[src/rtl/riscv_pkg.sv]
// Shared types for the RISC-V decode/issue path.
//   op_t          : decoded operation
//   idu_t         : decoded instruction record passed from IDU to EXU
//   scoreboard_t  : one pending-write bit per architectural register
//   is_md_op()    : true for operations that occupy the multiply/divide unit
package riscv_pkg;

  localparam int REGISTER_PORTS = 2;

  typedef enum logic [5:0] {
    ADD, SUB, AND, OR, XOR, SLL, SRL, SRA, SLT, SLTU,
    ADDI, ANDI, ORI, XORI, SLLI, SRLI, SRAI, SLTI, SLTIU,
    LUI, AUIPC, JAL, JALR, BEQ, BNE, BLT, BGE, BLTU, BGEU,
    LB, LH, LW, LBU, LHU, SB, SH, SW,
    MUL, MULH, MULHSU, MULHU, DIV, DIVU, REM, REMU,
    ILLEGAL, ECALL, EBREAK, FENCE
  } op_t;

  typedef struct packed {
    op_t         op;
    logic [4:0]  rd;
    logic [4:0]  rs1;
    logic [4:0]  rs2;
    logic        rd_used;
    logic        rs1_used;
    logic        rs2_used;
    logic [31:0] imm;
  } idu_t;

  typedef logic [31:0] scoreboard_t;

  function automatic logic is_md_op(op_t o);
    case (o)
      MUL, MULH, MULHSU, MULHU, DIV, DIVU, REM, REMU: return 1'b1;
      default:                                        return 1'b0;
    endcase
  endfunction

endpackage

[src/rtl/riscv_scoreboard.sv]
// Pending-write scoreboard for the 32 integer registers.
//   clk, rst    : clock, asynchronous active-high reset
//   wb_valid/wb_rd : writeback clears the pending bit of wb_rd
//   set_en/set_rd  : issue of a register-writing op marks set_rd pending
//   lk_addr/lk_busy: three combinational lookups (rs1, rs2, rd)
//   sb_err      : sticky, writeback seen for a register that was not pending
module riscv_scoreboard
  import riscv_pkg::*;
(
  input  logic            clk,
  input  logic            rst,
  input  logic            wb_valid,
  input  logic [4:0]      wb_rd,
  input  logic            set_en,
  input  logic [4:0]      set_rd,
  input  logic [2:0][4:0] lk_addr,
  output logic [2:0]      lk_busy,
  output logic            sb_err
);

  scoreboard_t sb_q, sb_d;
  logic        sb_err_q, sb_err_d;

  always_comb begin
    sb_d     = sb_q;
    sb_err_d = sb_err_q;
    if (wb_valid && (wb_rd != 5'd0)) begin
      sb_d[wb_rd] = 1'b0;
      if (!sb_q[wb_rd]) sb_err_d = 1'b1;
    end
    // Applied after the clear so an issue and a writeback to the same
    // register in one cycle leave the register pending.
    if (set_en && (set_rd != 5'd0)) sb_d[set_rd] = 1'b1;
    sb_d[0] = 1'b0;
  end

  always_ff @(posedge clk or posedge rst) begin
    if (rst) begin
      sb_q     <= '0;
      sb_err_q <= 1'b0;
    end else begin
      sb_q     <= sb_d;
      sb_err_q <= sb_err_d;
    end
  end

  always_comb begin
    lk_busy = '0;
    for (int unsigned i = 0; i < 3; i++) lk_busy[i] = sb_q[lk_addr[i]];
  end

  assign sb_err = sb_err_q;

endmodule

[src/rtl/riscv_issue_ctl.sv]
// Single-entry issue stage between IDU and EXU.
// Holds one decoded instruction until its source/destination registers have
// no pending writes and, for mul/div ops, the M unit is free; then issues it.
//   clk, rst            : clock, asynchronous active-high reset
//   idu_valid/idu_ready/idu : decoded instruction handshake
//   exu_valid/exu_ready/exu : issue handshake, exu is the held copy
//   rf_raddr            : register-file read addresses (0 = rs1, 1 = rs2)
//   md_busy             : multiply/divide unit occupied
//   wb_valid/wb_rd      : register writeback
//   flush               : discard the held instruction
//   stall_cnt           : saturating count of hazard stalls with EXU ready
//   sb_err              : sticky writeback-to-non-pending-register error
module riscv_issue_ctl
  import riscv_pkg::*;
#(
  parameter int REGISTER_PORTS = riscv_pkg::REGISTER_PORTS,
  parameter int STALL_CNT_W    = 32
) (
  input  logic                           clk,
  input  logic                           rst,
  input  logic                           idu_valid,
  output logic                           idu_ready,
  input  idu_t                           idu,
  output logic                           exu_valid,
  input  logic                           exu_ready,
  output idu_t                           exu,
  output logic [REGISTER_PORTS-1:0][4:0] rf_raddr,
  input  logic                           md_busy,
  input  logic                           wb_valid,
  input  logic [4:0]                     wb_rd,
  input  logic                           flush,
  output logic [STALL_CNT_W-1:0]         stall_cnt,
  output logic                           sb_err
);

  logic                   hold_valid_q, hold_valid_d;
  idu_t                   hold_q, hold_d;
  logic [STALL_CNT_W-1:0] stall_cnt_q, stall_cnt_d;

  logic [2:0][4:0] lk_addr;
  logic [2:0]      lk_busy;
  logic            hazard;
  logic            issue;
  logic            accept;

  assign lk_addr[0] = hold_q.rs1;
  assign lk_addr[1] = hold_q.rs2;
  assign lk_addr[2] = hold_q.rd;

  riscv_scoreboard u_sb (
    .clk      (clk),
    .rst      (rst),
    .wb_valid (wb_valid),
    .wb_rd    (wb_rd),
    .set_en   (issue && hold_q.rd_used),
    .set_rd   (hold_q.rd),
    .lk_addr  (lk_addr),
    .lk_busy  (lk_busy),
    .sb_err   (sb_err)
  );

  always_comb begin
    hazard = (hold_q.rs1_used && lk_busy[0]) ||
             (hold_q.rs2_used && lk_busy[1]) ||
             (hold_q.rd_used  && lk_busy[2]) ||
             (is_md_op(hold_q.op) && md_busy);
    exu_valid = hold_valid_q && !hazard && !flush;
    issue     = exu_valid && exu_ready;
    idu_ready = !flush && (!hold_valid_q || issue);
    accept    = idu_valid && idu_ready;
  end

  always_comb begin
    hold_valid_d = hold_valid_q;
    hold_d       = hold_q;
    if (flush) begin
      hold_valid_d = 1'b0;
    end else if (accept) begin
      hold_valid_d = 1'b1;
      hold_d       = idu;
    end else if (issue) begin
      hold_valid_d = 1'b0;
    end
  end

  always_comb begin
    stall_cnt_d = stall_cnt_q;
    if (hold_valid_q && hazard && exu_ready && !flush && (stall_cnt_q != '1))
      stall_cnt_d = stall_cnt_q + STALL_CNT_W'(1);
  end

  always_ff @(posedge clk or posedge rst) begin
    if (rst) begin
      hold_valid_q <= 1'b0;
      hold_q       <= '0;
      stall_cnt_q  <= '0;
    end else begin
      hold_valid_q <= hold_valid_d;
      hold_q       <= hold_d;
      stall_cnt_q  <= stall_cnt_d;
    end
  end

  always_comb begin
    rf_raddr = '0;
    if (hold_valid_q) begin
      for (int unsigned p = 0; p < REGISTER_PORTS; p++) begin
        if (p == 0)      rf_raddr[p] = hold_q.rs1;
        else if (p == 1) rf_raddr[p] = hold_q.rs2;
      end
    end
  end

  assign exu       = hold_q;
  assign stall_cnt = stall_cnt_q;

endmodule
[config.mk]
export PLATFORM = ihp-sg13g2
export DESIGN_NAME = riscv_issue_ctl
export DESIGN_NICKNAME = d
export VERILOG_FILES = /design/src/rtl/riscv_pkg.sv /design/src/rtl/riscv_scoreboard.sv /design/src/rtl/riscv_issue_ctl.sv
export SDC_FILE = /design/constraint.sdc
export NUM_CORES = 1
export LEC_CHECK = 0
export BUFFER_PORTS_ARGS = -buffer_cell sg13g2_buf_2
export CORE_MARGIN = 25
export CORE_UTILIZATION = 41
export CTS_CLUSTER_DIAMETER = 50
export DETAILED_ROUTE_END_ITERATION = 8
export SYNTH_ARGS = -nofsm -noshare
export SYNTH_HDL_FRONTEND = slang
export SYNTH_SLANG_ARGS = --single-unit
[constraint.sdc]
create_clock -name clk -period 4.1 [get_ports clk]
set_input_delay 0.205 -clock clk [delete_from_list [all_inputs] [get_ports clk]]
set_output_delay 0.205 -clock clk [all_outputs]
set_load 0.05 [all_outputs]
==> run_results.csv, run 1 <==
group,metric,value,unit
setup_path,path_max_fanout,8,
timing,post-route-period-util,70.0,%
detailed_routing,ant_nets,0,
timing,setup_viol,0,
synth,syn_area,12000,sq um
synth,ys_types,32,
clock_tree,clock_latency,0.37,ns
setup_path,required,3.89,ns
floorplan,core,28300,sq um
floorplan,dieArea,48800,sq um
floorplan,ios,169,
detailed_routing,drc,0,
timing,max_freq,348,MHz
run_status,violations,"max-fanout violations",
power_and_ir_drop,vdd_drop_max,5260,uV
timing,drv_fanout,1,
layout,diodes,0,
setup_path,worst_setup_path_end_kind,"output port",
timing,skew,0.00752,ns
clock_tree,cts.sinks,121,
detailed_routing,vias_per_cell,6.55,
timing,hold_violations,0,
clock_tree,cts_buffers,49,
setup_path,r2r-start,"exu[46]",
clock_tree,post_cts_resized,0,
job,cap_violations,0,
synth,syn_inst,633,
layout,post-route-util,53.4,%
layout,fin_nets,945,
clock_tree,clkTransAtPathRegs,0.02,ns
setup_path,reg2reg_setup_slack,1.31,ns
detailed_routing,drtPass1Iterations,4,
synth,syn_avg_cell_area,18.9,sq um
floorplan,num_rows,44,
run_status,status,"complete, but fails checks",
floorplan,taps,0,
setup_path,critical_path_class,"reg2out",
placed_design,gp_congestion,0.591,
synth,syn_nets,701,
clock_tree,root_buffer,"buf_8",
timing,maxSlewViolCount,0,
grt,overflow,0,
setup_path,crit_start,"exu[46]",
timing,relSlewSlack,74.2,%
timing,worst_slew_pin_slew,0.648,ns
timing,min_period,2.87,ns
layout,fill_cells,1549,
placed_design,numPortBuffers,168,
setup_path,crit_end,"exu_valid",
synth,ys_ff_latch,121,
timing,rsz0062_at_grt,"false",
timing,worst_slack,1.23,ns
grt,grt_pass1_wl,44700,um
placed_design,pre_cts_ws,1.33,ns
timing,holdWs,0.0292,ns
setup_path,worstPathArrival,2.66,ns
clock_tree,cts_tree,"built",
detailed_routing,wl_per_cell,34.7,um
floorplan,die_height,221,um
detailed_routing,via_count,5781,
synth,yosysSeqAreaShare,49.6,%
detailed_routing,wl,30600,um
layout,drive_above_1_share,24.8,%
power_and_ir_drop,p_per_area,301,nW/um^2
layout,stdcell_count,882,
detailed_routing,drt-initial-drc-count,282,
clock_tree,cts_buffer_depth,3,
setup_path,r2r-end,"exu[11]",
setup_path,crit_path_start_kind,"flop",
timing,tns,0,ns
synth,ys.flop_type,"dfrbpq_1",
placed_design,place_inst,814,
layout,area_growth,26.1,%
grt,grt_usage,8.26,%
synth,synth_warnings,1,
floorplan,fp.dieW,221,um
grt,grt_start_max_net_pins,17,
grt,grt_antenna_before_repair,0,
power_and_ir_drop,p_leak,932,nW
placed_design,place_hpwl,23700,um
worst_hold_path,hold_class,"in2reg",
grt,grt_pass1_vias,5909,
floorplan,initial_core_util,42.3,%
clock_tree,cts_max_level,5,
setup_path,worstRegToRegCells,13,
[cells in the mapped netlist, drive strengths merged (14+ instances only)]
cell type    n  area [sq um]
o21ai       74           671
nand3       29           263
nand4       18           196
nor3        29           270
buf         46           568
nor2b       16           145
xor2        21           305
and2        19           172
a21oi       14           132
nand2       28           203
nor4        19           207
dfrbpq     121          5930
nor2        25           181
mux2        97          1760
inv         22           120
nand2b      15           136
[per-layer routing]
| layer | up-vias | wire length (um) | GRT usage [%] |
|---|---|---|---|
| Metal1 | 2853 | - | - |
| Metal2 | 2715 | 15400 | 20.2 |
| Metal3 | 207 | 13600 | 13.1 |
| Metal4 | 6 | 1590 | 0.581 |
| Metal5 | - | 36 | 0 |
[worst min path at each step]
| stage | start | to | cells past startpoint |
|---|---|---|---|
| 2_1_floorplan | flush | hold_valid_q | 1 |
| 4_1_cts | idu[52] | exu[52] | 2 |
| 3_5_place_dp | stall_cnt[11] | stall_cnt[11] | 1 |
| 5_1_grt | idu[20] | exu[20] | 2 |
| 6_report | idu[36] | exu[36] | 2 |
| 3_3_place_gp | stall_cnt[1] | stall_cnt[1] | 1 |
[critical path, stage by stage, from the launching register on]
cell      delay (ns)
dfrbpq_1        0.27
buf_1           0.22
buf_1           0.23
mux2_1          0.21
nand4_1         0.06
nand3_1         0.10
a221oi_1        0.17
a21o_1          0.15
and3_1          0.20
buf_1           0.19
buf_1           0.19
and2_1          0.14
buf_2           0.15
[state kept, by name, indices dropped and copies added (netlist names)]
signal,cells
u_sb.sb_err,1
stall_cnt,32
u_sb.sb_q,31
exu,56
hold_valid_q,1
[kinds of logic after synthesis]
group | after synthesis | share of synthesized area (%)
buffers and inverters | 68 | 5.75
AOI/OAI and AO/OA | 95 | 7.49
xor gates and xnor gates | 31 | 3.76
and+or+nand+nor | 214 | 16.5
DFF | 121 | 49.6
muxes | 104 | 16.9
[cell type report]
class	count	area [sq um]	area share (%)
clock buffers	49	1500	9.97
clock inverters	7	38.1	0.253
inverters	22	120	0.794
multi-input cells	444	5350	35.4
flip-flops and latches	121	5930	39.3
repair buffers	239	2150	14.2
[placed cells by master (no fill, tap or decap), drive strengths merged, types with 7 or more instances in the layout]
cell type | synthesis | final
nand2 | 28 | 28
and2 | 19 | 19
xnor2 | 10 | 10
nor2b | 16 | 16
nor4 | 19 | 19
nor3 | 29 | 29
a21oi | 14 | 14
buf | 46 | 276
mux2 | 97 | 97
mux4 | 7 | 7
nor2 | 25 | 25
dlygate4sd3 | 0 | 12
nand4 | 18 | 18
o21ai | 74 | 74
xor2 | 21 | 21
nand3 | 29 | 29
inv | 22 | 29
dfrbpq | 121 | 121
nand2b | 15 | 15
[timing repair]
| action | in CTS | in global routing |
|---|---|---|
| hold buffers | 4 | 8 |
| setup buffers | 0 | 0 |
| hold endpoints to repair | 3 | 8 |
[through the flow]
| step | total power, W | instance area, sq um |
|---|---|---|
| after floorplan | 0.00267 | 12000 |
| after global placement | 0.00292 | 13300 |
| after detailed placement | 0.00293 | 13300 |
| after CTS | 0.00456 | 15000 |
| after global routing | 0.00470 | 15100 |
| final | 0.00455 | 15100 |
[report_power, final]
group / internal (W) / total, W / switching, W
Clock: 0.00116 / 0.00161 / 0.000455
Sequential: 0.00183 / 0.00196 / 0.000135
Combinational: 0.000364 / 0.000969 / 0.000605
Total: 0.00335 / 0.00455 / 0.00119
No activity file was read; power rests on OpenSTA's default activity.
==> inputs of run 2 (changes only) <==
Settings changed: ABC_AREA from default to 1, PLACE_DENSITY from default to 0.66.
Clock period 4.1 ns to 2.4 ns, I/O delays scaled along.
==> run_results.csv, run 2 <==
group,metric,value,unit
synth,muxShareOfSynthArea,0,%
setup_path,worst_setup_path_end_kind,"flop",
synth,ys_top_cells_by_area,"dfrbpq_1 (46%), nand2_1 (12%), o21ai_1 (7.9%), inv_1 (5.8%), nand2_2 (3.7%)",
timing,max_freq,467,MHz
setup_path,path_max_fanout,8,
clock_tree,cts_max_level,5,
floorplan,ios,169,
layout,fin_nets,1327,
grt,grt_antenna_before_repair,0,
layout,seq_area,5930,sq um
timing,drv_fanout,1,
synth,syn_inst,936,
detailed_routing,ant_nets,0,
layout,area_growth,33.0,%
setup_path,crit_start,"exu[46]",
layout,largest_reg_flops,56,
detailed_routing,vias_per_cell,5.96,
clock_tree,cts_buffer_depth,3,
detailed_routing,drc,0,
synth,syn_nets,1004,
timing,rsz0062_at_grt,"false",
layout,multi_input_area,5580,sq um
timing,tns,0,ns
timing,min_period,2.14,ns
worst_hold_path,hold_class,"in2async",
synth,yosys-top-cells-count,"nand2_1 (216), inv_1 (136), dfrbpq_1 (121)",
placed_design,place_hpwl,25700,um
setup_path,worstPathArrival,2.37,ns
timing,relSlewSlack,82.7,%
layout,final_cell_mix,"nand2_1 (216), buf_2 (173), inv_1 (142)",
synth,ys.flop_type,"dfrbpq_1",
layout,stdcell_count,1264,
synth,synthXorXnorAreaFrac,1.59,%
synth,synth_comb_area_leader,"simple AND/OR/NAND/NOR gates",
synth,yosysMostFrequentCell,"nand2_1",
detailed_routing,wl_per_cell,27.4,um
clock_tree,root_buffer,"buf_8",
timing,maxSlewViolCount,0,
setup_path,critical_path_class,"reg2reg",
grt,grt_start_max_net_pins,17,
floorplan,dieArea,51400,sq um
setup_path,required,2.63,ns
timing,hold_violations,0,
power_and_ir_drop,vdd_drop_max,7670,uV
timing,worst_slew_pin_slew,0.435,ns
clock_tree,clkTransAtPathRegs,0.02,ns
detailed_routing,drt-initial-drc-count,557,
timing,setup_viol,0,
placed_design,gp_congestion,0.595,
synth,synth_top_area_share,46.3,%
placed_design,place_inst,1147,
setup_path,crit_path_start_kind,"flop",
clock_tree,clock_latency,0.37,ns
run_status,violations,"max-fanout violations",
setup_path,r2r-start,"exu[46]",
floorplan,core,30600,sq um
layout,diodes,0,
grt,grt_usage,8.92,%
layout,drive_above_1_share,22.3,%
layout,fill_cells,1653,
timing,post-route-period-util,89.3,%
setup_path,reg2reg_setup_slack,0.26,ns
floorplan,die_height,227,um
clock_tree,cts_tree,"built",
synth,synth_top_cell_by_area,"dfrbpq_1",
floorplan,fp.dieW,227,um
synth,ys_types,27,
floorplan,num_rows,46,
floorplan,taps,0,
power_and_ir_drop,p_per_area,411,nW/um^2
detailed_routing,drtPass1Iterations,5,
grt,overflow,0,
synth,synth_simple_gate_area_share,28.3,%
run_status,status,"complete, but fails checks",
layout,final_common_cell,"nand2_1",
floorplan,initial_core_util,41.8,%
power_and_ir_drop,p_leak,983,nW
detailed_routing,wl,34700,um
job,cap_violations,0,
synth,ys_ff_latch,121,
clock_tree,cts_buffers,49,
clock_tree,cts.sinks,121,
synth,synth_compound_gate_area_share,13.7,%
synth,synth_warnings,1,
layout,stdcell_area,17000,sq um
synth,syn_area,12800,sq um
detailed_routing,via_count,7538,
grt,grt_pass1_vias,7535,
grt,grt_pass1_wl,52600,um
placed_design,numPortBuffers,168,
synth,yosysSeqAreaShare,46.3,%
placed_design,dpl-instance-area,14500,sq um
setup_path,worstRegToRegCells,18,
timing,skew,0.00910,ns
setup_path,r2r-end,"exu[6]",
synth,syn_avg_cell_area,13.7,sq um
## run 2: cell types whose count changed in the layout (fill, tap and decap cells not counted), sizes merged, moves of 15 or more
cell,previous run,this run
xor2,21,6
nand2,28,259
nand4,18,41
dlygate4sd3,12,58
nor4,19,4
buf,276,316
nand3,29,49
and2,19,0
inv,29,145
mux2,97,0
a21oi,14,50
a22oi,2,23
o21ai,74,111
## run 2: cells by family (layout without fill, tap and decap cells)
family / after synthesis / in the layout
AOI/OAI and AO/OA: 187 / 187
xor gates and xnor gates: 14 / 14
buffers and inverters: 191 / 519
DFF: 121 / 121
and+or+nand+nor: 423 / 423
## run 2: layer usage
metal	share of wire (%)	routed length [um]	global-route usage (%)
Metal5	0.32	112	0.0744
Metal2	48	16700	20.9
Metal4	5.1	1770	0.247
Metal3	46	16100	15.1
## run 2: area by class of cell
cell class	count	area share, %
Clock buffer	49	8.84
Sequential cell	121	34.8
Inverter	138	4.45
Timing Repair Buffer	325	18.9
Clock inverter	7	0.224
Multi-Input combinational cell	624	32.8
## run 2: how the worst max path moves through the flow
stage	endpoint	slack, ns	depth (start not counted)
2_1_floorplan	stall_cnt[0]	0.43	15
3_3_place_gp	stall_cnt[30]	0.25	13
3_5_place_dp	stall_cnt[30]	0.21	13
4_1_cts	stall_cnt[30]	0.17	13
5_1_grt	exu[45]	0.009	18
6_report	exu[6]	0.26	18
## run 2: critical path: stages (launching register included)
cell and delay (ns):
dfrbpq_1 0.22, inv_1 0.07, nor2_2 0.05, buf_1 0.15
a22oi_1 0.12, nand2_1 0.09, nand2_1 0.04, nand2_1 0.05
nor2_1 0.06, nand2_1 0.06, a21oi_1 0.07, nand2_1 0.08
nor2b_2 0.06, nand2_1 0.12, nand2_1 0.07, nand3_1 0.18
buf_1 0.21, buf_1 0.16, o21ai_1 0.13
## run 2: timing repair
item	CTS	global route
endpoints found under the setup margin	0	11
setup buffers	0	3
hold endpoints to repair	57	0
hold buffers	58	0
resized for setup	0	1
## run 2: per-stage QoR
step	setup WS [ns]	power (W)	util, %	hold WS [ns]
5_1_grt	0.00880	0.00724	55.6	0.00314
3_3_place_gp	0.251	0.00418	47.3	0.255
4_1_cts	0.172	0.00701	55.5	0.00985
6_report	0.258	0.00699	55.6	0.0391
3_5_place_dp	0.207	0.00418	47.3	0.255
2_1_floorplan	0.426	0.00381	-	0.173
## run 2: power breakdown
| part | total [W] | switching (W) | internal (W) |
|---|---|---|---|
| combinational | 0.00111 | 0.000758 | 0.000352 |
| clock | 0.00275 | 0.000773 | 0.00198 |
| sequential | 0.00313 | 0.000147 | 0.00298 |
==> inputs of run 3 (changes only) <==
Settings changed: PLACE_DENSITY 0.66 to 0.76.
==> run_results.csv, run 3 (synthesis gave the netlist of run 2 again) <==
group,metric,value,unit
clock_tree,root_buffer,"buf_8",
layout,multi_input_area,5570,sq um
setup_path,worst_setup_path_end_kind,"flop",
timing,maxSlewViolCount,0,
layout,fill_cells,1678,
worst_hold_path,whs_path_depth,4,
grt,grt_antenna_before_repair,0,
layout,seq_area,5930,sq um
setup_path,worstRegToRegCells,17,
layout,fin_nets,1319,
detailed_routing,wl_per_cell,28.2,um
timing,min_period,2.20,ns
power_and_ir_drop,p_per_area,413,nW/um^2
clock_tree,clock_latency,0.37,ns
layout,diodes,0,
timing,skew,0.0138,ns
setup_path,cpMaxStageDelayCell,"nor3_1",
clock_tree,clkTransAtPathRegs,0.03,ns
clock_tree,cts.sinks,121,
floorplan,core,30600,sq um
grt,grt_pass1_vias,7459,
timing,tns,0,ns
clock_tree,cts_max_level,5,
run_status,violations,"max-fanout violations",
placed_design,gp_congestion,0.588,
setup_path,path_max_fanout,8,
setup_path,required,2.62,ns
grt,overflow,0,
detailed_routing,ant_nets,0,
worst_hold_path,holdCritStartpoint,"wb_rd[3]",
setup_path,crit_path_start_kind,"flop",
timing,setup_viol,0,
timing,post-route-period-util,91.5,%
detailed_routing,vias_per_cell,6.12,
clock_tree,cts_buffers,49,
setup_path,reg2reg_setup_slack,0.20,ns
job,cap_violations,0,
timing,worst_slew_pin_slew,0.404,ns
placed_design,numPortBuffers,168,
setup_path,cpPeakStageDelay,0.33,ns
floorplan,dieArea,51400,sq um
timing,max_freq,455,MHz
detailed_routing,wl,35400,um
detailed_routing,via_count,7691,
placed_design,place_hpwl,25700,um
layout,final_cell_mix,"nand2_1 (216), buf_2 (175), inv_1 (142)",
clock_tree,cts_buffer_depth,3,
worst_hold_path,hold_path_end,"u_sb.sb_q[28]",
setup_path,crit_chain,"inv_1, nor3_1, nand2_1, nand2_1, nor2_1, nand2_1, a21oi_1, nand2_1, nor2b_2, nand2_1, nand2_1, nand3_1, buf_1, buf_2, buf_1, nand2_1, o21ai_1",
setup_path,r2r-end,"exu[31]",
clock_tree,cts_tree,"built",
run_status,status,"complete, but fails checks",
grt,grt_start_max_net_pins,17,
floorplan,num_rows,46,
grt,grt_pass1_wl,53500,um
floorplan,fp.dieW,227,um
setup_path,worstPathArrival,2.42,ns
detailed_routing,drtPass1Iterations,5,
worst_hold_path,hold_class,"in2reg",
layout,post-route-util,55.3,%
floorplan,die_height,227,um
timing,hold_violations,0,
timing,rsz0062_at_grt,"false",
detailed_routing,drt-initial-drc-count,555,
setup_path,crit_top_cell,"nand2_1",
setup_path,critical_path_class,"reg2reg",
setup_path,r2r-start,"exu[49]",
timing,relSlewSlack,83.9,%
grt,grt_usage,9.12,%
layout,drive_above_1_share,22.5,%
power_and_ir_drop,vdd_drop_max,9900,uV
detailed_routing,drc,0,
floorplan,ios,169,
layout,largest_reg_flops,56,
layout,area_growth,32.4,%
floorplan,taps,0,
floorplan,initial_core_util,41.8,%
power_and_ir_drop,p_leak,984,nW
layout,final_common_cell,"nand2_1",
timing,drv_fanout,1,
## run 3: changes by cell type in the layout (fill, tap and decap cells not counted)
cell     change
buf_8        -1
buf_2        +2
nor2b_1      +1
buf_1        -9
nor2b_2      -1
## run 3: power by group
| part | switching, W | total (W) | internal [W] |
|---|---|---|---|
| logic | 0.000745 | 0.00109 | 0.000348 |
| clock network | 0.000789 | 0.00277 | 0.00198 |
| registers | 0.000155 | 0.00314 | 0.00298 |
| total | 0.00169 | 0.00700 | 0.00531 |
## run 3: metal layers
metal   vias to the layer above  global-route usage, %  wire length (um)
Metal3                      390                   14.6             15800
Metal1                     3793                      -                 -
Metal5                        -                 0.0271               146
Metal4                       22                  0.443              2430
Metal2                     3486                   22.3             17000
## run 3: critical path: cells and delay by family, from the launching register on
kind                   cells  cell delay [ns]
AOI/OAI and AO/OA          2             0.15
buffers and inverters      4             0.60
and+or+nand+nor           11             1.03
DFF                        1             0.27
## run 3: what timing repair did
| action | CTS | global route |
|---|---|---|
| setup endpoints to repair | 0 | 26 |
| hold buffers | 58 | 0 |
| setup buffers | 0 | 2 |
| endpoints found under the hold margin | 57 | 0 |
| resized for setup | 0 | 5 |
## run 3: how the worst max path moves through the flow
stage,startpoint,slack [ns],to
finish,exu[49],0.20,exu[31]
CTS,stall_cnt[0],0.008,stall_cnt[29]
floorplan,stall_cnt[5],0.43,stall_cnt[0]
global route,exu[49],0.006,exu[31]
global placement,stall_cnt[0],0.02,stall_cnt[29]
detailed placement,stall_cnt[0],0.03,stall_cnt[29]
## run 3: cell type report
class                   count  area share (%)
flip-flops and latches    121            35.0
multi-input cells         624            32.9
repair buffers            317            18.6
clock buffers              49            8.88
inverters                 138            4.47
clock inverters             7           0.225
## run 3: stage by stage
step	cells	area, sq um	total power, W	setup slack, ns	hold WS [ns]
6_report	1256	16900	0.00700	0.204	0.109
3_3_place_gp	1140	14400	0.00415	0.0190	0.259
2_1_floorplan	936	12800	0.00381	0.426	0.173
5_1_grt	1256	16900	0.00724	0.00558	0.0996
3_5_place_dp	1140	14400	0.00417	0.0301	0.262
4_1_cts	1254	16900	0.00700	0.00786	0.0775
